===== src/rtl/goldschmidt_pkg.sv =====
// Shared types and constants for the Goldschmidt divider.
package goldschmidt_pkg;

    // Controller states.
    typedef enum logic [1:0] {
        IDLE  = 2'd0,
        MUL_N = 2'd1,
        MUL_D = 2'd2,
        DONE  = 2'd3
    } state_t;

    // Legal range of the iteration count.
    localparam int ITERS_MIN = 1;
    localparam int ITERS_MAX = 8;

    // Counter wide enough to hold ITERS_MAX.
    localparam int CNT_W = $clog2(ITERS_MAX + 1);

endpackage


===== src/rtl/goldschmidt_div_if.sv =====
// Request/response bundle between a requester and the Goldschmidt divider.
interface goldschmidt_div_if #(
    parameter int WIDTH = 28
) ();
    logic             start;
    logic [WIDTH-1:0] d;
    logic [WIDTH-1:0] x;
    logic             ready;
    logic             busy;
    logic             done;
    logic [WIDTH-1:0] q;
    logic             err;

    // Requester side: issues operands, observes status and result.
    modport master (
        output start, d, x,
        input  ready, busy, done, q, err
    );

    // Divider side.
    modport slave (
        input  start, d, x,
        output ready, busy, done, q, err
    );
endinterface


===== src/rtl/gd_mul.sv =====
// Combinational Q1.(WIDTH-1) multiplier: full product, then drop the low
// WIDTH-1 fraction bits (truncation, no rounding). The top product bit is
// discarded; operand ranges keep the result below 2.0.
module gd_mul #(
    parameter int WIDTH = 28
) (
    input  logic [WIDTH-1:0] i_a,
    input  logic [WIDTH-1:0] i_b,
    output logic [WIDTH-1:0] o_p
);

    logic [2*WIDTH-1:0] w_full;

    assign w_full = {{WIDTH{1'b0}}, i_a} * {{WIDTH{1'b0}}, i_b};
    assign o_p    = WIDTH'(w_full >> (WIDTH - 1));

endmodule


===== src/rtl/goldschmidt_div.sv =====
// Iterative Goldschmidt divider: q ~= x / d for a normalised divisor
// (d in [1.0, 2.0)). Each iteration scales N and D by K = 2 - D over two
// cycles on one shared multiplier, driving D towards 1.0 and N towards x/d.
module goldschmidt_div
    import goldschmidt_pkg::*;
#(
    parameter int WIDTH = 28,
    parameter int ITERS = 3
) (
    input  logic              clk,
    input  logic              reset,
    goldschmidt_div_if.slave  bus
);

    localparam logic [CNT_W-1:0] ITERS_C = CNT_W'(ITERS);

    state_t             r_state;
    state_t             w_state_nxt;
    logic [WIDTH-1:0]   r_n;
    logic [WIDTH-1:0]   r_d;
    logic [WIDTH-1:0]   r_q;
    logic               r_err;
    logic [CNT_W-1:0]   r_cnt;

    logic [WIDTH-1:0]   w_k;
    logic [WIDTH-1:0]   w_mul_a;
    logic [WIDTH-1:0]   w_prod;
    logic [CNT_W-1:0]   w_cnt_inc;

    logic               w_load;
    logic               w_reject;
    logic               w_upd_n;
    logic               w_upd_d;
    logic               w_finish;

    // K = 2 - D, i.e. the two's complement of D modulo 2.0. D only changes
    // in MUL_D, so the same K serves both halves of an iteration.
    assign w_k       = '0 - r_d;
    assign w_mul_a   = (r_state == MUL_D) ? r_d : r_n;
    assign w_cnt_inc = r_cnt + CNT_W'(1);

    gd_mul #(
        .WIDTH (WIDTH)
    ) u_mul (
        .i_a (w_mul_a),
        .i_b (w_k),
        .o_p (w_prod)
    );

    // State register.
    // NOTE: sequential state uses non-blocking assignments so every flop
    // samples pre-edge values regardless of block ordering.
    always_ff @(posedge clk) begin
        if (reset) begin
            r_state <= IDLE;
        end else begin
            r_state <= w_state_nxt;
        end
    end

    // Next-state decode and datapath strobes.
    // NOTE: every output of this block gets a default first, so no path
    // leaves a signal unassigned and no latch is inferred.
    always_comb begin
        w_state_nxt = r_state;
        w_load      = 1'b0;
        w_reject    = 1'b0;
        w_upd_n     = 1'b0;
        w_upd_d     = 1'b0;
        w_finish    = 1'b0;
        case (r_state)
            IDLE, DONE: begin
                if (bus.start) begin
                    if (bus.d[WIDTH-1]) begin
                        w_load      = 1'b1;
                        w_state_nxt = MUL_N;
                    end else begin
                        w_reject    = 1'b1;
                        w_state_nxt = DONE;
                    end
                end else begin
                    w_state_nxt = IDLE;
                end
            end
            MUL_N: begin
                w_upd_n     = 1'b1;
                w_state_nxt = MUL_D;
            end
            MUL_D: begin
                w_upd_d = 1'b1;
                if (w_cnt_inc < ITERS_C) begin
                    w_state_nxt = MUL_N;
                end else begin
                    w_finish    = 1'b1;
                    w_state_nxt = DONE;
                end
            end
            default: w_state_nxt = IDLE;
        endcase
    end

    // Operand, counter and result registers.
    // NOTE: these are plain flops, not a memory array, so all of them are
    // cleared on reset.
    always_ff @(posedge clk) begin
        if (reset) begin
            r_n   <= '0;
            r_d   <= '0;
            r_q   <= '0;
            r_err <= 1'b0;
            r_cnt <= '0;
        end else begin
            if (w_load) begin
                r_n   <= bus.x;
                r_d   <= bus.d;
                r_cnt <= '0;
                r_err <= 1'b0;
            end
            if (w_reject) begin
                r_q   <= '0;
                r_err <= 1'b1;
            end
            if (w_upd_n) begin
                r_n <= w_prod;
            end
            if (w_upd_d) begin
                r_d   <= w_prod;
                r_cnt <= w_cnt_inc;
            end
            if (w_finish) begin
                r_q <= r_n;
            end
        end
    end

    assign bus.ready = (r_state == IDLE) || (r_state == DONE);
    assign bus.busy  = (r_state == MUL_N) || (r_state == MUL_D);
    assign bus.done  = (r_state == DONE);
    assign bus.q     = r_q;
    assign bus.err   = r_err;

endmodule


===== src/flat_wrapper.sv =====
// flat-port wrapper written by rule: the top's interface ports become plain ports
module goldschmidt_div_flat import goldschmidt_pkg::*;
#(
    parameter int WIDTH = 28,
    parameter int ITERS = 3
)
  (clk, reset, bus_start, bus_d, bus_x, bus_ready, bus_busy, bus_done, bus_q, bus_err);
  goldschmidt_div_if #(.WIDTH(WIDTH)) bus_i ();
  input  logic clk;
  input  logic reset;
  input wire logic [$bits(bus_i.start)-1:0] bus_start;
  input wire logic [$bits(bus_i.d)-1:0] bus_d;
  input wire logic [$bits(bus_i.x)-1:0] bus_x;
  output wire logic [$bits(bus_i.ready)-1:0] bus_ready;
  output wire logic [$bits(bus_i.busy)-1:0] bus_busy;
  output wire logic [$bits(bus_i.done)-1:0] bus_done;
  output wire logic [$bits(bus_i.q)-1:0] bus_q;
  output wire logic [$bits(bus_i.err)-1:0] bus_err;
  assign bus_i.start = bus_start;
  assign bus_i.d = bus_d;
  assign bus_i.x = bus_x;
  assign bus_ready = bus_i.ready;
  assign bus_busy = bus_i.busy;
  assign bus_done = bus_i.done;
  assign bus_q = bus_i.q;
  assign bus_err = bus_i.err;
  goldschmidt_div #(.WIDTH(WIDTH), .ITERS(ITERS)) u_core (.clk(clk), .reset(reset), .bus(bus_i));
endmodule

===== config.mk =====
export PLATFORM = asap7
export DESIGN_NAME = goldschmidt_div_flat
export DESIGN_NICKNAME = d
export VERILOG_FILES = /design/src/rtl/goldschmidt_pkg.sv /design/src/rtl/goldschmidt_div_if.sv /design/src/rtl/gd_mul.sv /design/src/rtl/goldschmidt_div.sv /design/src/flat_wrapper.sv
export SDC_FILE = /design/constraint.sdc
export NUM_CORES = 2
export LEC_CHECK = 0
export ABC_AREA = 1
export BUFFER_PORTS_ARGS = -buffer_cell BUFx2_ASAP7_75t_R
export CORE_ASPECT_RATIO = 0.6
export CORE_UTILIZATION = 64
export CORNER = TC
export CTS_CLUSTER_SIZE = 30
export DETAILED_ROUTE_END_ITERATION = 10
export GPL_TIMING_DRIVEN = 0
export PLACE_DENSITY = 0.84
export SYNTH_ARGS = -nofsm -noshare
export SYNTH_HDL_FRONTEND = slang
export SYNTH_SLANG_ARGS = --single-unit

===== constraint.sdc =====
# times in ps, capacitances in fF
create_clock -name clk -period 1760 [get_ports clk]
set_input_delay 0 -clock clk [delete_from_list [all_inputs] [get_ports clk]]
set_output_delay 0 -clock clk [all_outputs]
set_load 3 [all_outputs]

==> results.txt <==
----------------------------------------------------
[Status]
  Outcome ... finished, violations left
  Violations in the final reports ... negative hold slack

[Logic synthesis]
  Area contributors post-synth ... FAx1_ASAP7_75t_R (31%), INVx1_ASAP7_75t_R (13%), AND2x2_ASAP7_75t_R (10%), XOR2x2_ASAP7_75t_R (6.8%), NAND2x1_ASAP7_75t_R (6.7%)
  Share of synthesized registers carrying an async set or reset ... 0%
  Most instantiated cells after synthesis ... INVx1_ASAP7_75t_R (1253), FAx1_ASAP7_75t_R (656), AND2x2_ASAP7_75t_R (501)
  Syn Inst Count ... between 4000 and 5000
  Register area share after synthesis ... 6.05%
  Flops & latches, synth ... between 90 and 100
  Area of the mapped netlist ... about 440 um2
  Number of nets in the synthesized netlist ... 4968
  Share of the synthesized area in the top cell type ... 30.5%
  Area leader, netlist ... FAx1_ASAP7_75t_R
  Unique cell type count in the Yosys netlist ... 38
  Main synth FF type ... DFFHQNx1_ASAP7_75t_R
  Post-synthesis area per instance ... 0.103 um2
  Most used standard cell by instance count after synthesis ... INVx1_ASAP7_75t_R
  Ys Warns ... 1

[Layout]
  Antenna diode count ... 0
  Layout cell share with drive strength beyond 1 ... roughly 28%
  Nets ... slightly above 5000
  Final-layout fill cell count ... 3363
  Synthesis-to-layout area growth ... 4.92%
  Final core utilization ... 68.2%

[Floorplanning]
  DIE HEIGHT ... 22.3 um
  Core Footprint ... 674 um2
  Standard-cell row count ... 74
  DIE WIDTH ... 35.8 um
  Boundary pin count ... 91
  Starting utilization of the core area ... 65.0%
  Die Area ... between 700 and 800 um2

[Detailed routing]
  M3 Routed Length ... 5190 um
  Detail Route Antenna Nets ... 0
  Total via count in the routed design ... 35051
  First-pass DRT Iterations ... 5
  Wirelength per Cell ... 2.75 um
  Detailed-route wire length ... 12700 um
  Vias/cell ... 7.58
  Length of routed wiring on M2 ... 3210 um
  Detailed router's first-iteration violation count ... 1014
  DRC violation count after routing ... 0
  Detailed-routed wire length on M4 ... between 3000 and 4000 um

[Global routing]
  First-pass GRT wire length ... ~19000 um
  Number of global-route vias before repair ... approximately 32000
  Global routing usage summed across all routing layers ... 19.3%
  Total congestion overflow ... 0
  Largest net degree at the start of global routing ... 18

[Placement]
  DPL Wire Length ... 10800 um
  Routability cong. ... 0.708
  Buffers on Ports ... 89

[Setup path]
  Library cell contributing the largest single delay on the critical path ... FAx1_ASAP7_75t_R
  Worst Path Class, Setup ... flop to flop
  Type of destination of the critical path ... flop
  CP max FO ... 10
  Kind of cell adding the most delay to the critical path ... buffers and inverters
  Launching instance or port of the critical path ... u_core.r_state[1]
  Number of buffers and inverters on the critical path ... 14
  Worst Path Required ... 1813 ps
  Delay contributed by the slowest stage of the critical path ... 84 ps
  Most frequent CP cell ... FAx1_ASAP7_75t_R
  Arrival time reported for the critical path endpoint ... 1439 ps
  Reg2Reg Launch Point ... u_core.r_state[1]
  Type of origin of the critical path ... flop

[Clock tree]
  Deepest level of the CTS H-tree ... 3
  Clock net sink count ... 91
  TritonCTS clock tree ... done
  Total CTS buffers ... 9
  Clock Pin Slew Worst Setup and Hold Paths ... 13 ps
  Post-CTS repair timing setup buffer count ... 0
  Clock latency reported for the late side of the worst-skew pair ... 64 ps
  Clock root buffer master ... BUFx8_ASAP7_75t_R
  Cts repair resizes ... 0
  Number of buffers inserted by hold repair at cts ... 72
  Longest Clk Path Bufs ... 2

[Timing]
  Final setup violation count ... 0
  Max Clk Rate ... roughly 720 MHz
  Post-route setup TNS ... 0 ps
  Hold violation count in the final report ... 1
  Max-slew headroom at the worst pin ... 49.2%
  Fin crit share ... 78.7%
  Max Transition Viols Final ... 0
  Min Clock Period, post-route ... 1386 ps
  Setup repair after global routing missed its margin ... no
  Final clock skew ... 6.99 ps
  Transition at the pin with the smallest max-transition slack ... 162 ps
  Post-Route Hold Slack ... -0.0107 ps

[Min path]
  Worst hold path startpoint ... bus_x[6]
  Class of the tightest hold or removal check ... input pin to flop

[Run]
  Max-cap check violation count ... 0

----------------------------------------------------
[path summary, 6_finish.rpt]
kind	end	slack [ps]	depth (start not counted)
max	u_core.r_n[18]	374	35
min reg2reg	u_core.r_d[27]	75	2
max reg2reg	u_core.r_n[18]	374	35
min	u_core.r_n[6]	-0.01	4
[flip-flops by register name, summed over array words and instances, names as in the netlist]
signal / count
u_core.bus.err: 1
u_core.r_n: 28
u_core.bus.q: 28
u_core.r_cnt: 4
u_core.r_d: 28
u_core.r_state: 2
[final cells by class]
cell class              instances  area [um2]  share of cell area (%)
clock inverters                 5       0.583                   0.127
inverters                    1256        55.0                    12.0
flip-flops and latches         91        26.5                    5.77
multi-input cells            2707         342                    74.4
well taps                     186        5.42                    1.18
repair buffers                167        12.2                    2.65
plain buffers                 199        14.6                    3.17
clock buffers                  11        3.38                   0.735
[kinds of logic after synthesis]
kind of cell	synth area share, %
buffers and inverters	15.9
AO/OA/AOI/OAI	12.7
flip-flops	6.05
XOR/XNOR	8.28
AND/OR/NAND/NOR	26.4
adder cells (fa/ha/maj)	30.7
[tightest hold or removal path, stage by stage]
cell                delay, ps
BUFx2_ASAP7_75t_R          15
OA21x2_ASAP7_75t_R         23
OA21x2_ASAP7_75t_R         15
OA21x2_ASAP7_75t_R         22
[through the flow]
| step | setup slack (ps) | std cells | hold slack, ps | instance area (um2) |
|---|---|---|---|---|
| after floorplan | 633 | 4253 | 26.5 | 438 |
| after detailed placement | 434 | 4528 | 34.5 | 450 |
| after global routing | 352 | 4622 | 0.208 | 460 |
| after global placement | 431 | 4528 | 34.0 | 450 |
| after CTS | 421 | 4616 | 0.345 | 460 |
| final | 374 | 4622 | -0.0107 | 460 |
[placed cells by master, fill, tap and decap left out, types with 96 or more instances in the layout]
master | Yosys | routed
INVx1_ASAP7_75t_R | 1253 | 1253
FAx1_ASAP7_75t_R | 656 | 656
AND2x2_ASAP7_75t_R | 501 | 501
BUFx2_ASAP7_75t_R | 197 | 364
NAND2x1_ASAP7_75t_R | 334 | 334
NOR2x1_ASAP7_75t_R | 292 | 292
XOR2x2_ASAP7_75t_R | 186 | 186
AO21x1_ASAP7_75t_R | 134 | 134
OA21x2_ASAP7_75t_R | 131 | 131
AND3x1_ASAP7_75t_R | 118 | 118
AOI21x1_ASAP7_75t_R | 101 | 101
OAI21x1_ASAP7_75t_R | 96 | 96
[routing by layer]
layer / vias to the layer above / part of all wire (%) / global-route usage [%]
M7: - / 0.047 / 0.0907
M6: 6 / 1.6 / 1.65
M5: 135 / 3.0 / 2.92
M4: 621 / 29 / 16.4
M3: 4665 / 41 / 32.7
M2: 18486 / 25 / 43.3
M1: 11138 / - / -
Power is not shown: default switching activity piles up to over one toggle a cycle in this logic, so the estimate is an artifact.
